## src/rtl/ex_muldiv_unit_if.sv

```systemverilog
// EX-stage mul/div handshake bundle: issue/move/flush controls from EX,
// HI/LO, busy/stall and completion status back from the unit.
interface ex_muldiv_unit_if #(
   parameter int DATA_W = 32
);
   logic              i_start;
   logic [1:0]        i_op;
   logic [DATA_W-1:0] i_Aoperand;
   logic [DATA_W-1:0] i_Boperand;
   logic              i_mthi;
   logic              i_mtlo;
   logic              i_hilo_req;
   logic              i_flush;
   logic [DATA_W-1:0] o_hi;
   logic [DATA_W-1:0] o_lo;
   logic              o_busy;
   logic              o_stall;
   logic              o_done;
   logic              o_div_by_zero;

   modport master (
      output i_start, i_op, i_Aoperand, i_Boperand,
      output i_mthi, i_mtlo, i_hilo_req, i_flush,
      input  o_hi, o_lo, o_busy, o_stall, o_done, o_div_by_zero
   );

   modport slave (
      input  i_start, i_op, i_Aoperand, i_Boperand,
      input  i_mthi, i_mtlo, i_hilo_req, i_flush,
      output o_hi, o_lo, o_busy, o_stall, o_done, o_div_by_zero
   );
endinterface

```

## src/rtl/ex_muldiv_unit.sv

```systemverilog
// Iterative MULT/MULTU/DIV/DIVU unit owning HI/LO; fixed DATA_W+1 cycle
// busy window. Ports: i_clk, i_rst_n, bus (slave side of ex_muldiv_unit_if).
module ex_muldiv_unit #(
   parameter int DATA_W = 32
) (
   input logic i_clk,
   input logic i_rst_n,
   ex_muldiv_unit_if.slave bus
);
   localparam int CW = $clog2(DATA_W + 1);

   typedef enum logic [1:0] {IDLE, RUN, FIX} state_t;

   state_t            state;
   logic [CW-1:0]     cnt;
   logic [DATA_W-1:0] hi_q, lo_q;
   logic [DATA_W-1:0] hw, lw, bw;
   logic              is_div, neg_res, neg_rem, div0;
   logic              busy_q, done_q, dz_q;

   logic              sgn;
   logic [DATA_W-1:0] a_abs, b_abs;
   logic [DATA_W:0]   mul_sum;
   logic [DATA_W:0]   div_r;
   logic [DATA_W+1:0] div_diff;
   logic [2*DATA_W-1:0] prod;
   logic [DATA_W-1:0] quo, rem;

   always_comb begin
      sgn   = ~bus.i_op[0];
      a_abs = (sgn & bus.i_Aoperand[DATA_W-1]) ? -bus.i_Aoperand
                                                : bus.i_Aoperand;
      b_abs = (sgn & bus.i_Boperand[DATA_W-1]) ? -bus.i_Boperand
                                                : bus.i_Boperand;
      // Multiply: lw holds the multiplier, shifted out LSB first while the
      // partial product shifts into it from hw.
      mul_sum = {1'b0, hw} + (lw[0] ? {1'b0, bw} : '0);
      // Restoring divide: lw holds the dividend, quotient bits shift in.
      div_r    = {hw, lw[DATA_W-1]};
      div_diff = {1'b0, div_r} - {2'b0, bw};
      prod = neg_res ? -{hw, lw} : {hw, lw};
      quo  = neg_res ? -lw : lw;
      rem  = neg_rem ? -hw : hw;
   end

   always_ff @(posedge i_clk or negedge i_rst_n) begin
      if (!i_rst_n) begin
         state   <= IDLE;
         cnt     <= '0;
         hi_q    <= '0;
         lo_q    <= '0;
         hw      <= '0;
         lw      <= '0;
         bw      <= '0;
         is_div  <= 1'b0;
         neg_res <= 1'b0;
         neg_rem <= 1'b0;
         div0    <= 1'b0;
         busy_q  <= 1'b0;
         done_q  <= 1'b0;
         dz_q    <= 1'b0;
      end else begin
         done_q <= 1'b0;
         dz_q   <= 1'b0;
         case (state)
            IDLE: begin
               if (!bus.i_flush) begin
                  if (bus.i_mthi) hi_q <= bus.i_Aoperand;
                  if (bus.i_mtlo) lo_q <= bus.i_Aoperand;
                  if (bus.i_start) begin
                     state   <= RUN;
                     busy_q  <= 1'b1;
                     cnt     <= CW'(DATA_W);
                     hw      <= '0;
                     lw      <= a_abs;
                     bw      <= b_abs;
                     is_div  <= bus.i_op[1];
                     neg_res <= sgn & (bus.i_Aoperand[DATA_W-1]
                                     ^ bus.i_Boperand[DATA_W-1]);
                     neg_rem <= sgn & bus.i_Aoperand[DATA_W-1];
                     div0    <= bus.i_op[1] & (bus.i_Boperand == '0);
                  end
               end
            end
            RUN: begin
               if (bus.i_flush) begin
                  state  <= IDLE;
                  busy_q <= 1'b0;
               end else begin
                  if (is_div) begin
                     if (!div_diff[DATA_W+1]) begin
                        hw <= div_diff[DATA_W-1:0];
                        lw <= {lw[DATA_W-2:0], 1'b1};
                     end else begin
                        hw <= div_r[DATA_W-1:0];
                        lw <= {lw[DATA_W-2:0], 1'b0};
                     end
                  end else begin
                     hw <= mul_sum[DATA_W:1];
                     lw <= {mul_sum[0], lw[DATA_W-1:1]};
                  end
                  cnt <= cnt - 1'b1;
                  if (cnt == CW'(1)) state <= FIX;
               end
            end
            FIX: begin
               state  <= IDLE;
               busy_q <= 1'b0;
               if (!bus.i_flush) begin
                  done_q <= 1'b1;
                  dz_q   <= div0;
                  if (!is_div) begin
                     hi_q <= prod[2*DATA_W-1:DATA_W];
                     lo_q <= prod[DATA_W-1:0];
                  end else if (!div0) begin
                     hi_q <= rem;
                     lo_q <= quo;
                  end
               end
            end
            default: begin
               state  <= IDLE;
               busy_q <= 1'b0;
            end
         endcase
      end
   end

   assign bus.o_hi          = hi_q;
   assign bus.o_lo          = lo_q;
   assign bus.o_busy        = busy_q;
   assign bus.o_stall       = busy_q & bus.i_hilo_req;
   assign bus.o_done        = done_q;
   assign bus.o_div_by_zero = dz_q;
endmodule

```

## src/flat_wrapper.sv

```systemverilog
// flat-port wrapper written by rule: the top's interface ports become plain ports
module ex_muldiv_unit_flat 
#(
   parameter int DATA_W = 32
)
  (i_clk, i_rst_n, bus_i_start, bus_i_op, bus_i_Aoperand, bus_i_Boperand, bus_i_mthi, bus_i_mtlo, bus_i_hilo_req, bus_i_flush, bus_o_hi, bus_o_lo, bus_o_busy, bus_o_stall, bus_o_done, bus_o_div_by_zero);
  ex_muldiv_unit_if #(.DATA_W(DATA_W)) bus_i ();
  input logic i_clk;
  input logic i_rst_n;
  input wire logic [$bits(bus_i.i_start)-1:0] bus_i_start;
  input wire logic [$bits(bus_i.i_op)-1:0] bus_i_op;
  input wire logic [$bits(bus_i.i_Aoperand)-1:0] bus_i_Aoperand;
  input wire logic [$bits(bus_i.i_Boperand)-1:0] bus_i_Boperand;
  input wire logic [$bits(bus_i.i_mthi)-1:0] bus_i_mthi;
  input wire logic [$bits(bus_i.i_mtlo)-1:0] bus_i_mtlo;
  input wire logic [$bits(bus_i.i_hilo_req)-1:0] bus_i_hilo_req;
  input wire logic [$bits(bus_i.i_flush)-1:0] bus_i_flush;
  output wire logic [$bits(bus_i.o_hi)-1:0] bus_o_hi;
  output wire logic [$bits(bus_i.o_lo)-1:0] bus_o_lo;
  output wire logic [$bits(bus_i.o_busy)-1:0] bus_o_busy;
  output wire logic [$bits(bus_i.o_stall)-1:0] bus_o_stall;
  output wire logic [$bits(bus_i.o_done)-1:0] bus_o_done;
  output wire logic [$bits(bus_i.o_div_by_zero)-1:0] bus_o_div_by_zero;
  assign bus_i.i_start = bus_i_start;
  assign bus_i.i_op = bus_i_op;
  assign bus_i.i_Aoperand = bus_i_Aoperand;
  assign bus_i.i_Boperand = bus_i_Boperand;
  assign bus_i.i_mthi = bus_i_mthi;
  assign bus_i.i_mtlo = bus_i_mtlo;
  assign bus_i.i_hilo_req = bus_i_hilo_req;
  assign bus_i.i_flush = bus_i_flush;
  assign bus_o_hi = bus_i.o_hi;
  assign bus_o_lo = bus_i.o_lo;
  assign bus_o_busy = bus_i.o_busy;
  assign bus_o_stall = bus_i.o_stall;
  assign bus_o_done = bus_i.o_done;
  assign bus_o_div_by_zero = bus_i.o_div_by_zero;
  ex_muldiv_unit #(.DATA_W(DATA_W)) u_core (.i_clk(i_clk), .i_rst_n(i_rst_n), .bus(bus_i));
endmodule
```

## config.mk

```make
export PLATFORM = asap7
export DESIGN_NAME = ex_muldiv_unit_flat
export DESIGN_NICKNAME = d
export VERILOG_FILES = /design/src/rtl/ex_muldiv_unit_if.sv /design/src/rtl/ex_muldiv_unit.sv /design/src/flat_wrapper.sv
export SDC_FILE = /design/constraint.sdc
export NUM_CORES = 1
export LEC_CHECK = 0
export BUFFER_PORTS_ARGS = -buffer_cell BUFx2_ASAP7_75t_R
export CORE_MARGIN = 1
export CORE_UTILIZATION = 56
export CORNER = WC
export DETAILED_ROUTE_END_ITERATION = 10
export PLACE_DENSITY_LB_ADDON = 0.08
export SYNTH_ARGS = -nofsm -noshare
export SYNTH_HDL_FRONTEND = slang
export SYNTH_SLANG_ARGS = --single-unit
```

## constraint.sdc

```tcl
# times in ps, capacitances in fF
create_clock -name i_clk -period 1010 [get_ports i_clk]
set_clock_uncertainty 5 [all_clocks]
set_input_delay 50.5 -clock i_clk [delete_from_list [all_inputs] [get_ports i_clk]]
set_output_delay 50.5 -clock i_clk [all_outputs]
set_load 2 [all_outputs]
```

==> reports/summary.md, run 1 <==
The y dimension of the die came out at 24.0 um. In the final design database the tool counted 2514 nets. Sorting the synthesized cells by area gives the leading types as DFFASRHQNx1_ASAP7_75t_R (25%), XNOR2x2_ASAP7_75t_R (12%), AO21x1_ASAP7_75t_R (7.1%). Averaged over all synthesized cells, the footprint is 0.124 um^2. After layout, the worst path uses 84.5% of the clock period.

Clock latency on the worst-skew pair, taken at its later pin, is 124 ps. The tree is rooted in a BUFx8_ASAP7_75t_R. The tools report the launching instance or port of the critical path as u_core.hw[8]. For this run, the total global-route usage over all layers was measured as 14.4%. In this run, CTS created clock tree buffers numbering 17. Entering global routing, the biggest net connects 75 pins. Counting tap cells, the placed design contains a total of 2524 instances. The critical path in this run is classified as flop to flop. Hold timing on the final database bottoms out at a slack of 5.53 ps. The run gives 5 as the number of search-and-repair iterations in the first detailed-routing pass. The number of non-filler instances in the completed layout was 2614; the measured slew at the worst slew-check pin was 260 ps. The type of the most critical hold path was input pin to flop. In this run the horizontal extent of the chip is 24.0 um.

For this design, the sink count on the clock tree is 175. Ratio of cells with drive above 1 in the final layout: 42.0%. The share of power burned in the clock network is 14.4%, and the maximum achievable frequency is 1170 MHz. The worst setup path is launched from a flop. In the routed design, unresolved DRC markers number 0. The tools report the final core utilization as 61.7%. The startpoint identified for the worst register-to-register timing path is u_core.hw[8]. Across the run, the number of max-cap violations was 0.

Dividing total power by cell area gives a power density of 4290 nW/um^2. The logs give 2184 for the number of instances in the synthesized netlist and 2 for the maximum clock path buffer count. Counting flops and latches in the post-synthesis netlist gives 175. The area overhead of the layout relative to synthesis was 9.33%. Critical path buffer and inverter count: 1. The most repeated cell in the gate-level netlist after synthesis was AO21x1_ASAP7_75t_R. The critical path goes through INVx1 > OA211x2 > OA21x2 > OR2x2 > AOI21x1 > AND4x1 > OA21x2 > OR3x1 > AND3x1 > AOI21x1 > OAI22x1. For this run, the register share of the synthesized area comes to 24.5%. The critical path ends at u_core.hw[0]. After the first detailed-routing iteration, the DRC count stood at 599.

The number of hold violations in the final report is 0. The tools report the endpoint kind of the worst setup timing path as a flop. The post-layout minimum cycle time is 853 ps, and the reported leakage power is 3090 nW. Summed over all layers, the global routing overflow is 0. The tools report the post-DP HPWL as 5180 um. Measured against its own limit, the worst slew margin works out to 18.8%.

The average vias per placed instance is 8.38, and the combinational share of power is 63.7%. Cell internal power was estimated by the tool at 0.732 mW. After synthesis, the most frequently instantiated cells are AO21x1_ASAP7_75t_R (219), XNOR2x2_ASAP7_75t_R (208), BUFx2_ASAP7_75t_R (180). For the number of diodes, the log shows 0.

DFFASRHQNx1_ASAP7_75t_R takes more of the synthesized area than any other cell. Kind of cell adding the most delay to the critical path: compound AO/OA/AOI/OAI gates. The share of the synthesized area in the top cell type works out to 24.5%. Once the floorplan was initialized, standard cells occupied 56.4% of the core. The tools report the synthesis warning total as 1.

In this run the core area contains 81 standard-cell rows. The cell area after placement is 284 um^2. Setup repair after global routing left no endpoint under its margin.

The floorplan step defined a die boundary enclosing 575 um^2. The area of the core was 479 um^2; the final-layout setup total negative slack was 0 ps. The run gives 21900 as the detailed-route via count. Number of max-slew violations in the final report: 0. The endpoint identified for the worst register-to-register timing path is u_core.hw[0]. The slack of the worst reg-to-reg path came out at 157 ps. The largest individual stage delay along the critical path comes from the cell DFFASRHQNx1_ASAP7_75t_R. The switching portion of total power is 42.1%, and the design area is 296 um^2. STA puts the critical path data required time at 1084 ps. TritonCTS built the clock tree.

Number of cells on the critical path: 11. The run finished with clean final reports. Clock-pin slew was measured on the worst setup and hold paths at 21 ps. After synthesis the cells add up to 270 um^2. Sequential cells account for 21.9% of the total power. Among all flip-flop cells after synthesis, the most frequent one is DFFASRHQNx1_ASAP7_75t_R. After detailed routing, the average wire length per cell comes to 2.67 um. Counting flops with an async set or reset pin after synthesis yields a share of 100%. The last weighted congestion value of the routability-driven placer was 0.602. Setup violations remaining at the end of the flow were counted as 0. For the number of H-tree levels, the log shows 4. 141 I/O pins were placed. The synthesized netlist contains 38 unique library cells.

Data on the critical path arrives at its endpoint at 927 ps. The tools report the peak supply drop as 0.00236 V. The largest stage delay on the critical path was 163 ps; the remaining antenna violation count was 0. The maximum net fanout on the critical path was 28; the depth of the most critical reg-to-reg path was 11.

The tools report the wire length of the first global-routing pass as 10600 um. The number of global-route vias before repair is 19380, and the total net switching power is 0.534 mW. The count of input and output buffers is 140, and the wire length after detailed routing is 6970 um.
placed cells by master (no fill, tap or decap), types with 102 or more instances in the layout:
| cell | n |
|---|---|
| TIEHIx1_ASAP7_75t_R | 175 |
| INVx1_ASAP7_75t_R | 178 |
| XNOR2x2_ASAP7_75t_R | 208 |
| AO21x1_ASAP7_75t_R | 219 |
| AND2x2_ASAP7_75t_R | 115 |
| BUFx2_ASAP7_75t_R | 228 |
| OA211x2_ASAP7_75t_R | 125 |
| NAND2x1_ASAP7_75t_R | 143 |
| OA21x2_ASAP7_75t_R | 123 |
| DFFASRHQNx1_ASAP7_75t_R | 175 |
| AOI21x1_ASAP7_75t_R | 102 |
worst min path at each step:
stage	from	endpoint	depth (start not counted)
after global routing	bus_i_Boperand[18]	u_core.bw[18]	3
after global placement	i_rst_n	u_core.bus.o_lo[22]	1
after floorplan	i_rst_n	u_core.bus.o_busy	0
after CTS	bus_i_Boperand[18]	u_core.bw[18]	3
after detailed placement	i_rst_n	u_core.bus.o_lo[22]	1
final	bus_i_Aoperand[29]	u_core.lw[29]	4
metrics by stage:
stage | power [mW] | worst slack (ps)
final | 1.27 | 157
after detailed placement | 1.07 | 152
after global placement | 1.07 | 161
after CTS | 1.26 | 165
after floorplan | 0.969 | 10.8
after global routing | 1.31 | 129
timing repair:
item / 4_1_cts / 5_1_grt
endpoints found under the hold margin: 138 / 1
setup endpoints to repair: 0 / 0
setup buffers: 0 / 0
hold buffers: 57 / 1
flip-flops by register name, summed over array words and instances, names as in the netlist, 2 cells and up:
name	cells
u_core.bus.o_hi	32
u_core.bus.o_lo	32
u_core.bw	32
u_core.hw	32
u_core.lw	32
u_core.cnt	6
u_core.state	2
cells by family (layout without fill, tap and decap cells):
kind of cell             count (synthesis)  after routing  synth area share (%)
AO/OA/AOI/OAI                          715            715                  29.2
AND/OR/NAND/NOR                        635            635                  21.2
buffers and inverters                  359            453                  7.75
XOR/XNOR                               249            249                  14.8
flip-flops                             175            175                  24.5
adder cells (fa/ha/maj)                 50             50                  2.48
other                                    1            175                0.0162
worst register-to-register path: cells and delay by family, from the launching register on:
family | cells | stage delay (ps)
flops | 1 | 163
buf+inv | 1 | 76
simple gates | 4 | 222
compound gates | 6 | 346
final cells by class:
cell class,instances,area [um^2]
Clock buffer,24,6.49
Sequential cell,175,66.3
Tie cell,175,7.65
Multi-Input combinational cell,1649,183
Clock inverter,8,1.25
Fill cell,2699,184
Inverter,179,7.86
Tap cell,162,4.72
Timing Repair Buffer,242,18.2
layer usage:
| layer | track usage (%) | wire length (um) |
|---|---|---|
| M2 | 33.1 | 2470 |
| M3 | 30.4 | 3570 |
| M4 | 3.11 | 735 |
| M5 | 3.22 | 186 |
| M6 | 0.0531 | 3 |
| M7 | 0.0482 | 2 |
power groups by stage:
stage	registers [mW]	clock network [mW]	logic (mW)
floorplan	0.233	0	0.736
detailed placement	0.279	0	0.795
global route	0.281	0.190	0.837
global placement	0.278	0	0.791
CTS	0.276	0.185	0.800
finish	0.278	0.183	0.808
(Power assumes the default switching activity.)
==> inputs of run 2 (changes only) <==
Settings changed: CORE_UTILIZATION 56 to 60.
Clock period 1010 ps to 790 ps, I/O delays scaled along.
==> reports/summary.md, run 2 (synthesis gave the netlist of run 1 again) <==
Following the worst setup path forward leads to its endpoint at u_core.hw[25]. The startpoint identified for the worst register-to-register timing path is u_core.lw[0]. Port buffering added 140 buffers. On the critical path, the stage with the largest delay is an instance of DFFASRHQNx1_ASAP7_75t_R. For this configuration, the core starts out at a cell density of 60.7%.

Cells fill 69.2% of the core in the end. On the worst path, the slowest cell contributes a delay of 124 ps. At the end of routability-driven placement, the weighted congestion stood at 0.626. Leaving out fill and tap cells, the most frequent cells in the layout are BUFx2_ASAP7_75t_R (422), AO21x1_ASAP7_75t_R (219), XNOR2x2_ASAP7_75t_R (208). The cell sitting at the root of the clock tree is a BUFx4_ASAP7_75t_R. The first global-routing pass estimated 10700 um of wire. The number of diodes was 0; the clock insertion delay at the later pin of the skew report was 153 ps. The routed layout has 22890 vias.

Most common library cell in the layout ignoring fill and taps: BUFx2_ASAP7_75t_R. The core region is 446 um^2. The worst hold path belongs to the class input pin to flop.

Global routing used 15.7% of the available tracks. In this run the worst path has a maximum fanout of 15. The tools report the total congestion overflow as 0. In this run, the number of DRC markers left after iteration 0 of detailed routing was 644. The number of global-route vias before repair was 20376; the post-DP HPWL was 5320 um. The worst setup path is of the flop to flop kind.

Clock-pin slew was measured on the worst setup and hold paths at 29 ps. Maximum clock path buffer count: 2. The smallest clock period supported by the final layout is computed as 764 ps. Power per cell area: 5170 nW/um^2.

Most prevalent standard cell on the critical path: AO221x1_ASAP7_75t_R. Data on the critical path is required at its endpoint by 901 ps. The completed layout was analyzed and its total power is 1.59 mW. Element type at the critical path start: a flop. Across the run, the number of max-cap violations was 0.

The floorplan step set the die height to 23.2 um. IR analysis of the VDD net gives a maximum drop of 0.00247 V. The final count of negative-setup-slack endpoints came out at 0. Based on the critical path, the design can be clocked at up to 1310 MHz.

The detailed-route DRC error count is 0, and the net count of the finished layout is 2713. In the finished design, the share of the clock period the worst path needs comes to 96.8%. 141 I/O pins were placed. Traced cell by cell, the critical path runs through BUFx6f > INVx1 > AND4x1 > AO221x1 > AO221x1 > AO22x1 > OA211x2 > AO21x1 > AO32x1 > XOR2x2 > AND3x1 > AO221x1.

The tools report the reg-to-reg critical path endpoint as u_core.hw[25]. STA puts the critical path data arrival time at 875 ps. Counting every sink on the clock net gives 175. The wire length after detailed routing was 7060 um; the ratio of cells with drive above 1 in the final layout was 46.3%.

In this run the number of H-tree levels came out at 4. The tools report the worst-case headroom to the max-slew limit as 27.1%. The slack of the worst reg-to-reg path is 26 ps, and the number of max-slew violations in the final report is 0. The area overhead of the layout relative to synthesis was 14.0%. Routed wirelength normalized by instance count: 2.52 um. The critical path starts at u_core.lw[0]. The number of hold violations in the final report was 0; the pin count of the biggest net entering global routing was 82.

Setup repair after global routing left no endpoint under its margin. Using the TritonRoute via totals, the vias-per-cell ratio works out to 8.15. The flow ran to the end, and the final reports show no timing, DRC or antenna violations.

The die area is 540 um^2. Summed over all cells, the static leakage comes to 3270 nW. The tools report the endpoint kind of the worst setup timing path as a flop.

The measured slew at the worst slew-check pin is 233 ps, and the number of buffers inserted during clock tree synthesis is 17. The first detailed-routing pass ran for 4 iterations. Depth of the most critical reg-to-reg path: 12. The count of nets left with antenna violations once routing finished came out at 0. TritonCTS built the clock tree. The count of standard-cell rows was 78. Horizontal die dimension: 23.2 um.
## run 2: final cells by class
type                       instances  area (um^2)
multi-input combinational       1649          183
timing repair buffer             441         33.1
clock buffer                      19         3.62
tie                              175         7.65
fill                            2447          137
tap                              156         4.55
sequential                       175         66.3
inverter                         179         7.86
clock inverter                    13         2.13
## run 2: where the power goes
| part | leakage [nW] | internal (mW) | switching, mW |
|---|---|---|---|
| sequential | 431 | 0.253 | 0.0643 |
| clock | 94.8 | 0.0834 | 0.0886 |
| combinational | 2740 | 0.566 | 0.534 |
## run 2: per-stage QoR
stage | hold WS, ps | area (um^2) | instances | TNS, ps | worst slack, ps
after floorplan | 6.25 | 279 | 2358 | -771 | -94.1
after global placement | 69.9 | 289 | 2596 | 0 | 17.2
after detailed placement | 68.5 | 289 | 2596 | 0 | 13.4
after CTS | 0.464 | 307 | 2794 | 0 | 22.9
after global routing | 0.0174 | 308 | 2807 | 0 | 9.88
final | 10.8 | 308 | 2807 | 0 | 25.5
## run 2: how the worst min path moves through the flow
stage,startpoint,endpoint,slack (ps),cells after the start
after floorplan,i_rst_n,u_core.bus.o_busy,6,0
after global placement,i_rst_n,u_core.bus.o_lo[23],70,1
after detailed placement,i_rst_n,u_core.bus.o_lo[23],69,1
after CTS,bus_i_Aoperand[23],u_core.bus.o_lo[23],0.5,5
after global routing,bus_i_Boperand[20],u_core.bw[20],0.02,6
final,bus_i_Boperand[23],u_core.bw[23],11,6
## run 2: worst max-delay path: cells and delay by family (launching register included)
kind	cells	cell delay [ps]
AOI/OAI and AO/OA	7	360
DFF	1	123
buffers and inverters	2	112
and+or+nand+nor	2	84
xor gates and xnor gates	1	53
## run 2: routing by layer
layer | global-route usage, % | routed length (um) | share of wire [%] | vias to the layer above
M2 | 34.6 | 2290 | 32 | 12589
M1 | - | - | - | 8318
M7 | 0 | 0 | 0 | -
M6 | 0 | 0 | 0 | 2
M3 | 34.3 | 3700 | 52 | 1779
M5 | 3.43 | 195 | 2.8 | 4
M4 | 3.57 | 877 | 12 | 198
## run 2: repair_timing
action	CTS	global route
endpoints found under the hold margin	199	30
setup buffers	0	0
hold buffers	166	13
